==> config.mk <==
export PLATFORM = asap7
export DESIGN_NAME = ahb_arbiter_param
export DESIGN_NICKNAME = d
export VERILOG_FILES = /design/src/rtl/ahb_pkg.sv /design/src/rtl/ahb_arb_sel.sv /design/src/rtl/ahb_arbiter_param.sv
export SDC_FILE = /design/constraint.sdc
export NUM_CORES = 1
export LEC_CHECK = 0
export ABC_AREA = 1
export CORE_AREA = 1.2 1.2 11.9 12.1
export CORNER = BC
export CTS_BUF_LIST = BUFx2_ASAP7_75t_R
export DETAILED_ROUTE_END_ITERATION = 10
export DIE_AREA = 0 0 13.1 13.3
export DONT_BUFFER_PORTS = 1
export PLACE_DENSITY_LB_ADDON = 0.08
export SETUP_SLACK_MARGIN = 2.0
export SLEW_MARGIN = 20
export SYNTH_ARGS = -nofsm -noshare
export SYNTH_HDL_FRONTEND = slang
export SYNTH_SLANG_ARGS = --single-unit
==> constraint.sdc <==
# times in ps, capacitances in fF
create_clock -name hclk -period 240 [get_ports hclk]
set_input_delay 60 -clock hclk [delete_from_list [all_inputs] [get_ports hclk]]
set_output_delay 60 -clock hclk [all_outputs]
set_load 1 [all_outputs]
==> src/rtl/ahb_pkg.sv <==
// Shared AHB encodings and helpers for the arbiter slice.
package ahb_pkg;

  typedef enum logic [1:0] {
    IDLE   = 2'b00,
    BUSY   = 2'b01,
    NONSEQ = 2'b10,
    SEQ    = 2'b11
  } htrans_e;

  typedef enum logic [2:0] {
    SINGLE = 3'd0,
    INCR   = 3'd1,
    WRAP4  = 3'd2,
    INCR4  = 3'd3,
    WRAP8  = 3'd4,
    INCR8  = 3'd5,
    WRAP16 = 3'd6,
    INCR16 = 3'd7
  } hburst_e;

  typedef enum logic [1:0] {
    ARB,
    BURST,
    LOCK
  } arb_state_e;

  // Fixed-length bursts return their beat count; SINGLE/INCR return 0.
  function automatic logic [4:0] burst_beats(hburst_e b);
    case (b)
      WRAP4, INCR4:   return 5'd4;
      WRAP8, INCR8:   return 5'd8;
      WRAP16, INCR16: return 5'd16;
      default:        return 5'd0;
    endcase
  endfunction

endpackage

==> src/rtl/ahb_arb_sel.sv <==
// Combinational requester selector: lowest index first, or round robin after ptr.
module ahb_arb_sel #(
  parameter int NUM_MASTERS = 4,
  parameter int ID_W        = $clog2(NUM_MASTERS)
) (
  input  logic [NUM_MASTERS-1:0] req,
  input  logic [ID_W-1:0]        ptr,
  input  logic                   mode,
  output logic [ID_W-1:0]        idx,
  output logic                   valid
);

  localparam int unsigned N = NUM_MASTERS;

  int unsigned cand;

  always_comb begin
    idx   = '0;
    valid = 1'b0;
    cand  = 0;
    for (int unsigned k = 0; k < N; k++) begin
      cand = mode ? (32'(ptr) + 32'd1 + k) % N : k;
      if (!valid && req[cand[ID_W-1:0]]) begin
        valid = 1'b1;
        idx   = cand[ID_W-1:0];
      end
    end
  end

endmodule

==> src/rtl/ahb_arbiter_param.sv <==
// Parametrised AHB arbiter: policy-selectable grant, burst/lock hold and
// address/data-phase muxing of the owning master onto the slave-side bus.
module ahb_arbiter_param import ahb_pkg::*; #(
  parameter int NUM_MASTERS = 4,
  parameter int ADDR_W      = 32,
  parameter int DATA_W      = 32,
  parameter int ARB_MODE    = 1,
  parameter int DEF_MASTER  = 0,
  parameter int ID_W        = $clog2(NUM_MASTERS)
) (
  input  logic                          hclk,
  input  logic                          hreset,
  input  logic [NUM_MASTERS-1:0]        m_busreq,
  input  logic [NUM_MASTERS-1:0]        m_hlock,
  input  logic [ADDR_W*NUM_MASTERS-1:0] m_haddr,
  input  logic [2*NUM_MASTERS-1:0]      m_htrans,
  input  logic [3*NUM_MASTERS-1:0]      m_hburst,
  input  logic [NUM_MASTERS-1:0]        m_hwrite,
  input  logic [3*NUM_MASTERS-1:0]      m_hsize,
  input  logic [DATA_W*NUM_MASTERS-1:0] m_hwdata,
  input  logic                          s_hready,
  output logic [NUM_MASTERS-1:0]        hgrant,
  output logic [ID_W-1:0]               s_hmaster,
  output logic [ID_W-1:0]               s_hmaster_data,
  output logic                          s_hmastlock,
  output logic [ADDR_W-1:0]             s_haddr,
  output logic [1:0]                    s_htrans,
  output logic [2:0]                    s_hburst,
  output logic                          s_hwrite,
  output logic [2:0]                    s_hsize,
  output logic [DATA_W-1:0]             s_hwdata
);

  if (NUM_MASTERS < 2 || NUM_MASTERS > 16 || DEF_MASTER < 0 || DEF_MASTER >= NUM_MASTERS)
  begin : g_param_err
    $error("ahb_arbiter_param: NUM_MASTERS or DEF_MASTER out of range");
  end

  localparam logic [ID_W-1:0] DEF_ID = ID_W'(DEF_MASTER);

  logic [ADDR_W-1:0] addr_arr  [NUM_MASTERS];
  logic [1:0]        trans_arr [NUM_MASTERS];
  logic [2:0]        burst_arr [NUM_MASTERS];
  logic [2:0]        size_arr  [NUM_MASTERS];
  logic [DATA_W-1:0] wdata_arr [NUM_MASTERS];

  for (genvar i = 0; i < NUM_MASTERS; i++) begin : g_split
    assign addr_arr[i]  = m_haddr[i*ADDR_W +: ADDR_W];
    assign trans_arr[i] = m_htrans[i*2 +: 2];
    assign burst_arr[i] = m_hburst[i*3 +: 3];
    assign size_arr[i]  = m_hsize[i*3 +: 3];
    assign wdata_arr[i] = m_hwdata[i*DATA_W +: DATA_W];
  end

  assign s_haddr  = addr_arr[s_hmaster];
  assign s_htrans = trans_arr[s_hmaster];
  assign s_hburst = burst_arr[s_hmaster];
  assign s_hwrite = m_hwrite[s_hmaster];
  assign s_hsize  = size_arr[s_hmaster];
  assign s_hwdata = wdata_arr[s_hmaster_data];

  logic [ID_W-1:0] grant_idx;
  logic [ID_W-1:0] rr_ptr;
  logic [ID_W-1:0] sel_idx;
  logic [ID_W-1:0] next_idx;
  logic            sel_valid;
  logic            arb_ok;
  logic            lock_req;
  logic [3:0]      cnt;
  logic [4:0]      beats;
  htrans_e         trans;
  arb_state_e      state;

  ahb_arb_sel #(
    .NUM_MASTERS(NUM_MASTERS),
    .ID_W       (ID_W)
  ) u_sel (
    .req  (m_busreq),
    .ptr  (rr_ptr),
    .mode (ARB_MODE != 0),
    .idx  (sel_idx),
    .valid(sel_valid)
  );

  assign next_idx = sel_valid ? sel_idx : DEF_ID;

  always_comb begin
    hgrant            = '0;
    hgrant[grant_idx] = 1'b1;
  end

  always_comb begin
    trans    = htrans_e'(s_htrans);
    beats    = burst_beats(hburst_e'(s_hburst));
    lock_req = m_busreq[s_hmaster] && (s_hmastlock || m_hlock[s_hmaster]);
    case (state)
      ARB:     arb_ok = 1'b1;
      // Releasing on the beat that leaves one beat outstanding lets the next
      // owner's grant line up with the final address phase.
      BURST:   arb_ok = (trans == SEQ) && (cnt == 4'd2);
      default: arb_ok = 1'b0;
    endcase
  end

  always_ff @(posedge hclk) begin
    if (hreset) begin
      grant_idx      <= DEF_ID;
      rr_ptr         <= DEF_ID;
      s_hmaster      <= DEF_ID;
      s_hmaster_data <= DEF_ID;
      s_hmastlock    <= 1'b0;
      cnt            <= '0;
      state          <= ARB;
    end else if (s_hready) begin
      s_hmaster      <= grant_idx;
      s_hmaster_data <= s_hmaster;
      s_hmastlock    <= m_hlock[grant_idx];
      if (arb_ok) begin
        grant_idx <= next_idx;
        if (next_idx != grant_idx) rr_ptr <= next_idx;
      end
      case (state)
        ARB: begin
          if (trans == NONSEQ && beats != 5'd0) begin
            cnt   <= 4'(beats - 5'd1);
            state <= BURST;
          end else begin
            cnt <= '0;
            if (lock_req) state <= LOCK;
          end
        end
        BURST: begin
          unique case (trans)
            SEQ: begin
              cnt <= cnt - 4'd1;
              if (cnt == 4'd2) state <= ARB;
            end
            NONSEQ: begin
              if (beats != 5'd0) begin
                cnt <= 4'(beats - 5'd1);
              end else begin
                cnt   <= '0;
                state <= ARB;
              end
            end
            IDLE: begin
              cnt   <= '0;
              state <= ARB;
            end
            BUSY: ;
          endcase
        end
        LOCK: begin
          if (!m_hlock[s_hmaster]) state <= ARB;
        end
        default: state <= ARB;
      endcase
    end
  end

endmodule

# == Word level (Yosys, flattened, before mapping) ==
# Cells that the tools add are included.
# totals
ff_bits,15
in_bits,303
wordCells,118
# classes
n_addsub,6
n_lt_le_gt_ge,9
n_eq_ne,17
n_mux,55
bitwise_logic,2
n_reduce_logical,22
# ops
operator,n
32-bit binary-select mux with 2-bit select,2
32-bit 2-to-1 mux,4
2-bit 2-to-1 mux,12
2-bit by 3-bit < comparator with 1-bit output (second input constant),6
1-bit binary-select mux with 2-bit select,8
5-bit case mux with 3 select lines,1
1-bit 2-to-1 mux,13
3-bit binary-select mux with 2-bit select,2
3-bit equality test (second input constant),4
3-bit 2-to-1 mux,4
2-bit case mux with 3 select lines,2
4-bit case mux with 3 select lines,1
3-bit != test (second input constant),3
4-bit 2-to-1 mux,2
4-bit case mux with 2 select lines,1
4-bit by 1-bit subtractor with 4-bit output (second input constant),2
1-bit logical AND,7
2-bit equality test (second input constant),3
3-bit by 2-bit equality test with 1-bit output (second input constant),2
3-bit >= comparator (second input constant),2
2-bit NOT with 3-bit output,2
3-bit AND reduction,2
6-bit AND reduction,1
2-bit OR reduction,3
17 further kinds,22

# == Longest topological paths before layout ==
# Gate-level depths: netlist (run 1).
# depth
word_depth,16
ltp_mapped,14
mapped_depth_nobuf,13

# == Cells and area by module ==
# Synthesis (run 1) repeated with hierarchy kept, for this count alone.
# unflattened
cells_unflattened,703
hier_area_um2,66.091
# by_module_without_submodules
module,n_inst,cells_each,area_each_um2,seq_area_each_um2
ahb_arbiter_param,1,645,59.384,4.374
ahb_arb_sel,1,58,6.707,0.000

# == Worst setup path before layout (run 1) ==
# OpenSTA, ideal clock, no wires.
# synth_timing
path_kind,reg2out
start,register s_hmaster[0]
end,output s_haddr[24]
arrival_ps,178.1
required_ps,180.0
slack_ps,1.9
path_stages_with_launch,9
n_path_buf,4
cell_sequence,DFFHQNx1 > BUFx6f > BUFx3 > BUFx2 > BUFx2 > AOI21x1 > INVx1 > AO21x1 > AND2x2
# synth_between
elab_chain_cells,4
# synth_lines
item,line,source
from (decl),ahb_arbiter_param.sv:23,"output logic [ID_W-1:0] s_hmaster,"
from (signal assigned),ahb_arbiter_param.sv:115,s_hmaster <= grant_idx;
2-bit NOT with 3-bit output (implied by the code),ahb_arbiter_param.sv:55,assign s_haddr = addr_arr[s_hmaster];
32-bit binary-select mux with 2-bit select,ahb_arbiter_param.sv:55,
32-bit 2-to-1 mux (implied by the code) (2 in a row),ahb_arbiter_param.sv:55,
to (decl),ahb_arbiter_param.sv:26,"output logic [ADDR_W-1:0] s_haddr,"
# Every way passes these cells. The select of a mux whose other input is x is not followed.

# == Worst setup path after layout (run 1) ==
# layout_timing
start,register s_hmaster[0]
end,output s_hsize[0]
# layout_between
elab_chain_cells,4
# layout_lines
item,line,source
2-bit NOT with 3-bit output (implied by the code),ahb_arbiter_param.sv:59,assign s_hsize = size_arr[s_hmaster];
3-bit binary-select mux with 2-bit select,ahb_arbiter_param.sv:59,
3-bit 2-to-1 mux (implied by the code) (2 in a row),ahb_arbiter_param.sv:59,
to (decl),ahb_arbiter_param.sv:30,"output logic [2:0] s_hsize,"
# Every way passes these cells. The select of a mux whose other input is x is not followed.

==> out/qor.csv, run 1 <==
stage,metric,value,unit
drt,count of vias placed by the detailed router,6311,
drt,via count normalized by instance count,8.14,
setup_path,data arrival time of the critical path,187,ps
setup_path,Worst R2R Path Depth,11,
setup_path,Critical Path Sink Type,primary output,
timing,achievable clock frequency,4050,MHz
drt,total M3 wirelength after detailed routing,1040,um
place,DP HPWL,1970,um
drt,M2 Routed Length,658,um
timing,worst relative slew slack,82.2,%
hold_path,Hold WC Path Type,in -> reg,
floorplanning,effective utilization at floorplan,56.2,%
timing,share of the cycle needed by the critical path after routing,103,%
drt,Remaining DRCs,0,
clock_network,clock input transition at the sequential cells of the worst setup and hold paths,21,ps
drt,M4 wire length,531,um
pwr,leakage power of the design,0.0531,uW
status,run status,finished with violations,
synthesis,post-synthesis cell area,63.0,um2
clock_network,TritonCTS sink count,15,
status,violated checks,negative setup slack,
setup_path,Worst R2R End,state[0]$_SDFFE_PP0P_,
synthesis,Post-synth ARST share,0,%
timing,Finish-stage setup viols,36,
setup_path,startpoint class of the critical path,flop,
drt,final WL,2520,um
global_routing,via count of the first global-routing pass,5675,
clock_network,Bufs on Longest Clock Path,2,
setup_path,crit-path max FO,19,
drt,average wire length per cell after detail routing,3.25,um
global_routing,sum of overflow across all layers after global routing,0,
timing,min Tclk post-route,247,ps
cells_and_area,share of final-layout standard cells stronger than drive strength 1,28.7,%
synthesis,leading post-synthesis cells by cell area,"AO21x1 30%, AOI21x1 16%, AND2x2 10%",
cells_and_area,count of filler cells inserted in the layout,659,
drt,post-detailed-route count of antenna-violating nets,0,
synthesis,number of distinct library cells after synthesis,32,
cells_and_area,non-filler cells in the finished layout,775,
floorplanning,Die Footprint,174,um2
synthesis,fraction of the yosys area taken by sequential cells,6.94,%
setup_path,R2R Setup Slk,6,ps
synthesis,per-instance average area after synthesis,0.0933,um2
cells_and_area,net total in the final layout,1001,
synthesis,predominant post-synthesis flop cell,DFFHQNx1,
place,total of buffers placed on input and output ports,0,
timing,number of endpoints with negative hold slack in the final report,0,
cells_and_area,area occupied by multi-input gates,49.5,um2
timing,final setup slack of the worst path,-7.20,ps
place,"worst slack, placed",4.18,ps
run,number of max-cap violations,0,
pwr,worst vdd rail ir drop,5.83,mV
clock_network,Skew-Pair Late Insertion Delay,33,ps
clock_network,root buffer cell,BUFx2,
setup_path,critical path class,reg -> out,
synthesis,"Warnings, synthesis",1,
floorplanning,Cell Rows,39,
floorplanning,Die Width,13.1,um
synthesis,leading area contributor after synthesis,AO21x1,
place,final weighted congestion of routability-driven global placement,0.577,
place,instance count after placement with tap cells included,725,
global_routing,wire length of the first global-routing pass,3340,um
timing,final setup skew,3.18,ps
floorplanning,Core Box Area,112,um2
cells_and_area,area grow syn2layout,15.6,%
cells_and_area,Antenna Diode Count,0,
pwr,PwrDens,17700,mW/mm2
cells_and_area,utilization after layout,65.0,%
timing,final hold slack,17.8,ps
drt,1st-pass router iterations,4,
global_routing,global-route usage over all layers,15.4,%
synthesis,flop and latch count out of synthesis,15,
timing,unrepaired setup endpoints after global routing,true,
clock_network,TritonCTS Buffers,3,
setup_path,start point of the critical path,s_hmaster[0]$_SDFFE_PP0P_,
synthesis,top-area cell type share of the netlist area,30.3,%
synthesis,Mapped Cells,675,
clock_network,CTS tree,built,
synthesis,"Net Count, Synth",978,
floorplanning,Vert. Die Dim,13.3,um
cells_and_area,"commonest non-fill, non-tap cells in the layout","218 x AO21x1, 93 x INVx1, 85 x AOI21x1",
setup_path,WP data required,180,ps
cells_and_area,"commonest non-fill, non-tap cell in the layout",AO21x1,
drt,Initial DRC Count,62,
setup_path,worst flop-to-flop path startpoint,s_hmaster[0]$_SDFFE_PP0P_,
floorplanning,Boundary Pins,385,
timing,fin. max-slew vios,0,
timing,worst slew pin tran,56.9,ps
setup_path,critical path capture point,s_hsize[0],
clock_network,H-Tree Depth,1,
global_routing,largest net degree at the start of global routing,67,
pwr,post-layout total power,1290,uW
cells_and_area,area occupied by registers,4.42,um2
## repair_timing
| item | in CTS | in global routing |
|---|---|---|
| hold endpoints to repair | 0 | 0 |
| gates resized for setup | 39 | 29 |
| setup buffers | 13 | 13 |
| gates cloned | 10 | 12 |
| endpoints found under the setup margin | 57 | 71 |
| pin swaps | 9 | 22 |
| hold buffers | 0 | 0 |
## layer usage
metal  GRT usage (%)  vias to the layer above  share of wire, %
M4              11.0                      217                21
M6                 0                        0                 0
M1                 -                     2285                 -
M7                 0                        -                 0
M3              28.1                      711                41
M2              27.9                     3096                26
M5              9.61                        2                12
## stage by stage
| step | TNS [ps] | instance area [um2] |
|---|---|---|
| global route | -327 | 72.8 |
| CTS | -42.1 | 68.6 |
| global placement | 0 | 63.9 |
| detailed placement | 0 | 63.9 |
| finish | -160 | 72.8 |
| floorplan | 0 | 63.0 |
## final cells by class
class | instances | share of cell area, %
well taps | 78 | 3.12
flip-flops and latches | 15 | 6.07
repair buffers | 73 | 16.2
inverters | 99 | 6.23
clock buffers | 4 | 0.400
multi-input cells | 506 | 68.0
## critical path, stage by stage, from the launching register on
cell and delay (ps):
DFFHQNx2 59, BUFx3 23, BUFx16f 18, AO21x1 18
AO21x1 17, AND2x4 16
## power breakdown
group          switching (uW)  total, uW  internal, uW
clock network            32.4       54.7          22.3
registers                33.5        163           130
logic                     555       1070           513
## state kept, by name, indices dropped and copies added, names as in the netlist
signal          cells
s_hmaster           2
grant_idx           2
cnt                 4
s_hmastlock         1
s_hmaster_data      2
rr_ptr              2
state               2
## cells by family (layout without fill, tap and decap cells)
family	count (synthesis)	count (layout)	synth area share [%]
AO/OA/AOI/OAI	358	358	55.9
XOR/XNOR	6	6	1.60
buffers and inverters	154	176	14.6
flip-flops	15	15	6.94
AND/OR/NAND/NOR	142	142	20.9
## Yosys cell counts (5+ instances only)
cell type,instances
AND2x2,75
AO21x1,218
AOI21x1,85
BUFx2,45
BUFx6f,5
DFFHQNx1,15
INVx1,93
NAND2x1,25
NAND2x2,6
NOR2x1,25
OA21x2,24
OAI21x1,24
## worst min path at each step
| stage | cells past startpoint | start | end | slack, ps |
|---|---|---|---|---|
| after CTS | 1 | hreset | rr_ptr[1]$_SDFFE_PP0P_ | 18 |
| final | 1 | hreset | rr_ptr[1]$_SDFFE_PP0P_ | 18 |
| after global routing | 1 | hreset | rr_ptr[1]$_SDFFE_PP0P_ | 17 |
| after detailed placement | 2 | s_hmastlock$_SDFFE_PP0P_ | s_hmastlock$_SDFFE_PP0P_ | 46 |
| after global placement | 2 | s_hmastlock$_SDFFE_PP0P_ | s_hmastlock$_SDFFE_PP0P_ | 45 |
| after floorplan | 2 | s_hmastlock$_SDFFE_PP0P_ | s_hmastlock$_SDFFE_PP0P_ | 44 |
No activity file was read; power rests on OpenSTA's default activity.
==> inputs of run 2 (changes only) <==
CORE_AREA = 1.2 1.2 12.2 12.4   (was 1.2 1.2 11.9 12.1)
DIE_AREA = 0 0 13.4 13.6   (was 0 0 13.1 13.3)
SLEW_MARGIN = default   (was 20)
SYNTH_HIERARCHICAL = 1   (was default)
SYNTH_MINIMUM_KEEP_SIZE = 0   (was default)
==> out/qor.csv, run 2 <==
stage,metric,value,unit
timing,final hold slack,19.7,ps
floorplanning,Core Box Area,118,um2
place,total of buffers placed on input and output ports,0,
floorplanning,Die Footprint,182,um2
timing,final setup slack of the worst path,-18.5,ps
cells_and_area,area occupied by registers,4.42,um2
timing,unrepaired setup endpoints after global routing,true,
clock_network,TritonCTS sink count,15,
pwr,leakage power of the design,0.0551,uW
timing,min Tclk post-route,259,ps
status,violated checks,negative setup slack,
drt,Remaining DRCs,0,
setup_path,worst flop-to-flop path startpoint,rr_ptr[0]$_SDFFE_PP0P_,
synthesis,per-instance average area after synthesis,0.0940,um2
global_routing,sum of overflow across all layers after global routing,0,
cells_and_area,share of final-layout standard cells stronger than drive strength 1,29.4,%
timing,share of the cycle needed by the critical path after routing,108,%
synthesis,library cell with the highest instance count after synthesis,AO21x1,
drt,post-detailed-route count of antenna-violating nets,0,
hold_path,Worst Hold Launch,hreset,
clock_network,root buffer cell,BUFx2,
synthesis,flop and latch count out of synthesis,15,
setup_path,R2R Setup Slk,-19,ps
synthesis,"Net Count, Synth",1006,
pwr,PwrDens,13700,mW/mm2
clock_network,total of hold buffers inserted after clock tree synthesis,0,
timing,fin. max-slew vios,0,
cells_and_area,flip-flop count of the largest register after layout,4,
cells_and_area,count of filler cells inserted in the layout,671,
setup_path,critical path class,reg -> reg,
synthesis,fraction of the yosys area taken by sequential cells,6.62,%
timing,Finish-stage setup viols,10,
floorplanning,Vert. Die Dim,13.6,um
synthesis,most instantiated cells after synthesis,"213 x AO21x1, 97 x INVx1, 92 x AOI21x1",
cells_and_area,"commonest non-fill, non-tap cells in the layout","213 x AO21x1, 94 x INVx1, 92 x AOI21x1",
pwr,worst vdd rail ir drop,5.08,mV
setup_path,data arrival time of the critical path,284,ps
synthesis,leading post-synthesis cells by cell area,"AO21x1 28%, AOI21x1 16%, AND2x2 10%",
place,post-placement cell area,66.8,um2
cells_and_area,Post-Layout Inst Area,76.0,um2
synthesis,Mapped Cells,703,
timing,achievable clock frequency,3870,MHz
drt,via count normalized by instance count,8.04,
hold_path,Hold WC Path Type,in -> reg,
synthesis,Post-synth ARST share,0,%
place,DP HPWL,1950,um
global_routing,wire length of the first global-routing pass,3320,um
setup_path,Critical Path Sink Type,flop,
cells_and_area,"commonest non-fill, non-tap cell in the layout",AO21x1,
hold_path,Hold Path End,state[0]$_SDFFE_PP0P_,
clock_network,H-Tree Depth,1,
clock_network,Skew-Pair Late Insertion Delay,32,ps
place,instance count after placement with tap cells included,754,
global_routing,global-route usage over all layers,14.5,%
synthesis,predominant post-synthesis flop cell,DFFHQNx1,
floorplanning,Die Width,13.4,um
clock_network,TritonCTS Buffers,3,
cells_and_area,Antenna Diode Count,0,
setup_path,Worst R2R End,rr_ptr[0]$_SDFFE_PP0P_,
timing,final setup skew,1.99,ps
setup_path,startpoint class of the critical path,flop,
cells_and_area,non-filler cells in the finished layout,800,
timing,total negative slack for setup checks,-42.8,ps
synthesis,top-area cell type share of the netlist area,28.2,%
place,"worst slack, placed",-24.8,ps
status,run status,finished with violations,
run,number of max-cap violations,0,
floorplanning,Boundary Pins,385,
timing,number of endpoints with negative hold slack in the final report,0,
cells_and_area,area occupied by multi-input gates,52.4,um2
global_routing,largest net degree at the start of global routing,45,
drt,count of vias placed by the detailed router,6432,
clock_network,Bufs on Longest Clock Path,2,
clock_network,clock input transition at the sequential cells of the worst setup and hold paths,21,ps
setup_path,Worst R2R Path Depth,15,
drt,final WL,2460,um
drt,Initial DRC Count,100,
clock_network,CTS tree,built,
synthesis,leading area contributor after synthesis,AO21x1,
cells_and_area,area grow syn2layout,15.0,%
synthesis,number of distinct library cells after synthesis,34,
drt,average wire length per cell after detail routing,3.07,um
cells_and_area,net total in the final layout,1024,
floorplanning,Cell Rows,40,
global_routing,via count of the first global-routing pass,5758,
drt,1st-pass router iterations,4,
floorplanning,effective utilization at floorplan,56.1,%
place,final weighted congestion of routability-driven global placement,0.629,
setup_path,WP data required,266,ps
hold_path,Hold Path Stages,1,
timing,worst relative slew slack,81.9,%
cells_and_area,register name with the most flops,cnt,
setup_path,crit-path max FO,7,
synthesis,"Warnings, synthesis",33,
synthesis,post-synthesis cell area,66.1,um2
timing,worst slew pin tran,57.8,ps
## run 2: cells by family (layout without fill, tap and decap cells)
family	Yosys count	in the layout	synth area share (%)
AO/OA/AOI/OAI	349	349	52.2
AND/OR/NAND/NOR	173	173	25.0
buffers and inverters	161	178	15.1
flip-flops	15	15	6.62
XOR/XNOR	4	4	0.971
other	1	1	0.0662
## run 2: area by class of cell
cell class / count / share of cell area (%)
tie cells: 1 / 0.0576
multi-input cells: 526 / 68.9
clock buffers: 4 / 0.384
flip-flops and latches: 15 / 5.81
well taps: 80 / 3.07
repair buffers: 68 / 14.9
inverters: 105 / 6.75
repair inverters: 1 / 0.115
## run 2: metal layers
metal / routed length, um / up-vias / track usage [%]
M1: - / 2347 / -
M2: 681 / 3133 / 27.4
M3: 989 / 691 / 26.0
M4: 510 / 261 / 11.2
M5: 276 / 0 / 7.39
M6: 0 / 0 / 0
M7: 0 / - / 0
## run 2: stage by stage
step	power (uW)	utilization [%]
after floorplan	821	-
after global placement	871	56.7
after detailed placement	881	56.7
after CTS	981	60.6
after global routing	1080	64.5
final	1040	64.5
## run 2: worst max-delay path by stage
stage               slack, ps  depth (start not counted)              startpoint                endpoint
floorplan                  -8                         16  rr_ptr[0]$_SDFFE_PP0P_  rr_ptr[0]$_SDFFE_PP0P_
global placement          -19                         15  rr_ptr[0]$_SDFFE_PP0P_  rr_ptr[0]$_SDFFE_PP0P_
detailed placement        -25                         15  rr_ptr[0]$_SDFFE_PP0P_  rr_ptr[0]$_SDFFE_PP0P_
CTS                       -15                         15  rr_ptr[0]$_SDFFE_PP0P_  rr_ptr[0]$_SDFFE_PP0P_
global route              -25                         15  rr_ptr[0]$_SDFFE_PP0P_  rr_ptr[0]$_SDFFE_PP0P_
finish                    -19                         15  rr_ptr[0]$_SDFFE_PP0P_  rr_ptr[0]$_SDFFE_PP0P_
## run 2: repair_timing
item | in CTS | in global routing
gates resized for setup | 38 | 48
setup endpoints to repair | 40 | 73
pin swaps | 9 | 36
setup buffers | 10 | 14
gates cloned | 8 | 10
## run 2: report_power, final
group	switching [uW]	total (uW)	internal [uW]
Clock	31.3	53.6	22.3
Combinational	432	850	418
Sequential	20.4	140	120
## run 2: worst max-delay path, cell delays in order, from the launching register on
cell and delay (ps):
DFFHQNx1 46, INVx3 22, BUFx3 19, OAI21x1 10, NAND2x1 12, NAND2x1 8, NAND2x1 11, NOR2x1 12
NOR2x1 14, NOR2x2 10, AND2x4 15, XOR2x2 21, NAND2x2 13, NAND2x2 10, AND2x2 18, NOR2x1 8
==> inputs of run 3 (changes only) <==
CELL_PAD_IN_SITES_DETAIL_PLACEMENT = 1   (was default)
CELL_PAD_IN_SITES_GLOBAL_PLACEMENT = 1   (was default)
CORE_AREA = default   (was 1.2 1.2 12.2 12.4)
CORE_MARGIN = 1.2   (was default)
CORE_UTILIZATION = 40   (was default)
DIE_AREA = default   (was 0 0 13.4 13.6)
==> out/qor.csv, run 3 (same netlist as run 2, synthesis figures left out) <==
stage,metric,value,unit
timing,fin. max-slew vios,0,
global_routing,wire length of the first global-routing pass,3490,um
drt,post-detailed-route count of antenna-violating nets,0,
floorplanning,effective utilization at floorplan,40.7,%
floorplanning,Die Footprint,233,um2
cells_and_area,net total in the final layout,1042,
floorplanning,Die Width,15.3,um
clock_network,TritonCTS sink count,15,
status,run status,finished with violations,
cells_and_area,"commonest non-fill, non-tap cell in the layout",AO21x1,
global_routing,global-route usage over all layers,12.0,%
timing,worst slew pin tran,65.0,ps
drt,average wire length per cell after detail routing,3.09,um
drt,via count normalized by instance count,7.70,
timing,final setup skew,2.63,ps
run,number of max-cap violations,0,
drt,final WL,2570,um
setup_path,critical path's top delay family,simple AND/OR/NAND/NOR gates,
floorplanning,Cell Rows,47,
cells_and_area,area grow syn2layout,19.2,%
setup_path,startpoint class of the critical path,flop,
timing,achievable clock frequency,3910,MHz
status,violated checks,negative setup slack,
drt,count of vias placed by the detailed router,6409,
cells_and_area,Post-Layout Inst Area,78.8,um2
clock_network,clock input transition at the sequential cells of the worst setup and hold paths,22,ps
clock_network,CTS tree,built,
setup_path,WP data required,265,ps
setup_path,count of buffer and inverter cells on the critical path,2,
setup_path,critical path class,reg -> reg,
drt,Remaining DRCs,0,
timing,worst relative slew slack,79.7,%
setup_path,series of cell instances along the critical path,"INVx3, INVx8, NAND3x1, NAND2x2, NOR2x1, NAND2x1, NOR2x1, NOR2x1, NOR2x2, AND2x4, XOR2x2, NAND2x2, NAND2x2, AND2x2, NOR2x1",
floorplanning,Vert. Die Dim,15.3,um
timing,unrepaired setup endpoints after global routing,true,
global_routing,via count of the first global-routing pass,6110,
timing,number of endpoints with negative hold slack in the final report,0,
cells_and_area,"commonest non-fill, non-tap cells in the layout","213 x AO21x1, 95 x INVx1, 92 x AOI21x1",
setup_path,crit-path max FO,7,
setup_path,dominant cell type by count on the critical path,NOR2x1,
setup_path,data arrival time of the critical path,281,ps
setup_path,Critical Path Sink Type,flop,
pwr,leakage power of the design,0.0574,uW
timing,min Tclk post-route,255,ps
clock_network,Bufs on Longest Clock Path,2,
drt,Initial DRC Count,84,
timing,final setup slack of the worst path,-15.5,ps
place,total of buffers placed on input and output ports,0,
cells_and_area,utilization after layout,48.5,%
global_routing,largest net degree at the start of global routing,44,
clock_network,Skew-Pair Late Insertion Delay,32,ps
place,post-placement cell area,67.2,um2
timing,Finish-stage setup viols,39,
cells_and_area,Antenna Diode Count,0,
timing,share of the cycle needed by the critical path after routing,106,%
cells_and_area,share of final-layout standard cells stronger than drive strength 1,30.9,%
cells_and_area,flip-flop count of the largest register after layout,4,
floorplanning,Boundary Pins,385,
setup_path,CP max stage cell,DFFHQNx1,
pwr,PwrDens,13400,mW/mm2
hold_path,Hold WC Path Type,in -> reg,
place,final weighted congestion of routability-driven global placement,0.575,
setup_path,critical path's largest stage delay,46,ps
pwr,worst vdd rail ir drop,3.37,mV
cells_and_area,register name with the most flops,cnt,
global_routing,sum of overflow across all layers after global routing,0,
clock_network,TritonCTS Buffers,3,
floorplanning,Core Box Area,162,um2
clock_network,root buffer cell,BUFx2,
clock_network,H-Tree Depth,1,
drt,1st-pass router iterations,3,
place,DP HPWL,2030,um
[run 3: changes by cell type in the layout (fill, tap and decap cells not counted), moves of 2 or more]
cell     delta
BUFx6f      +3
BUFx12f     +4
BUFx4f      +2
BUFx3       +7
BUFx4       +2
[run 3: final cells by class]
class / count / area, um2
multi-input combinational: 526 / 52.2
inverter: 105 / 5.03
tie: 1 / 0.0437
sequential: 15 / 4.42
fill: 1256 / 83.6
timing repair buffer: 87 / 14.1
tap: 94 / 2.74
clock buffer: 4 / 0.292
[run 3: per-stage QoR]
step	setup slack [ps]	cells	total power (uW)	hold slack (ps)	TNS (ps)
3_5_place_dp	-24.5	768	882	47.8	-48.5
6_report	-15.5	832	1060	19.2	-238
4_1_cts	-15.7	803	1010	19.4	-37.2
5_1_grt	-27.1	832	1100	18.1	-487
3_3_place_gp	-20.0	768	872	47.8	-39.2
2_1_floorplan	-8.28	703	821	45.4	-16.2
[run 3: power breakdown]
group / internal [uW] / leakage (uW) / total (uW) / switching (uW)
combinational: 433 / 0.0547 / 861 / 428
sequential: 120 / 0.00255 / 140 / 20.2
clock: 22.3 / 0.000174 / 54.1 / 31.8
total: 575 / 0.0574 / 1060 / 480
[run 3: repair_timing]
action                                  4_1_cts  5_1_grt
hold buffers                                  0        0
gates resized for setup                      48       46
cloned                                       12       11
setup buffers                                19       19
pin swaps                                    18       66
endpoints found under the setup margin       55       75
[run 3: path summary, 6_finish.rpt]
kind / startpoint / slack [ps] / end / depth (start not counted)
hold reg to reg: cnt[2]$_SDFFE_PP0P_ / 48 / cnt[2]$_SDFFE_PP0P_ / 2
setup / recovery: rr_ptr[0]$_SDFFE_PP0P_ / -15 / rr_ptr[0]$_SDFFE_PP0P_ / 15
setup reg to reg: rr_ptr[0]$_SDFFE_PP0P_ / -15 / rr_ptr[0]$_SDFFE_PP0P_ / 15
hold / removal: hreset / 19 / state[0]$_SDFFE_PP0P_ / 1
[run 3: metal layers]
layer	part of all wire [%]	routed length, um	global-route usage (%)
M3	41	1070	22.0
M2	32	816	23.9
M6	0	0	0
M5	12	297	7.09
M7	0	0	0
M4	15	394	5.92
[run 3: worst reg2reg max path, stage by stage, from the launching register on]
cell and delay (ps):
DFFHQNx1 46, INVx3 20, INVx8 15, NAND3x1 11, NAND2x2 13, NOR2x1 14, NAND2x1 12, NOR2x1 13
NOR2x1 14, NOR2x2 10, AND2x4 15, XOR2x2 20, NAND2x2 11, NAND2x2 10, AND2x2 17, NOR2x1 7
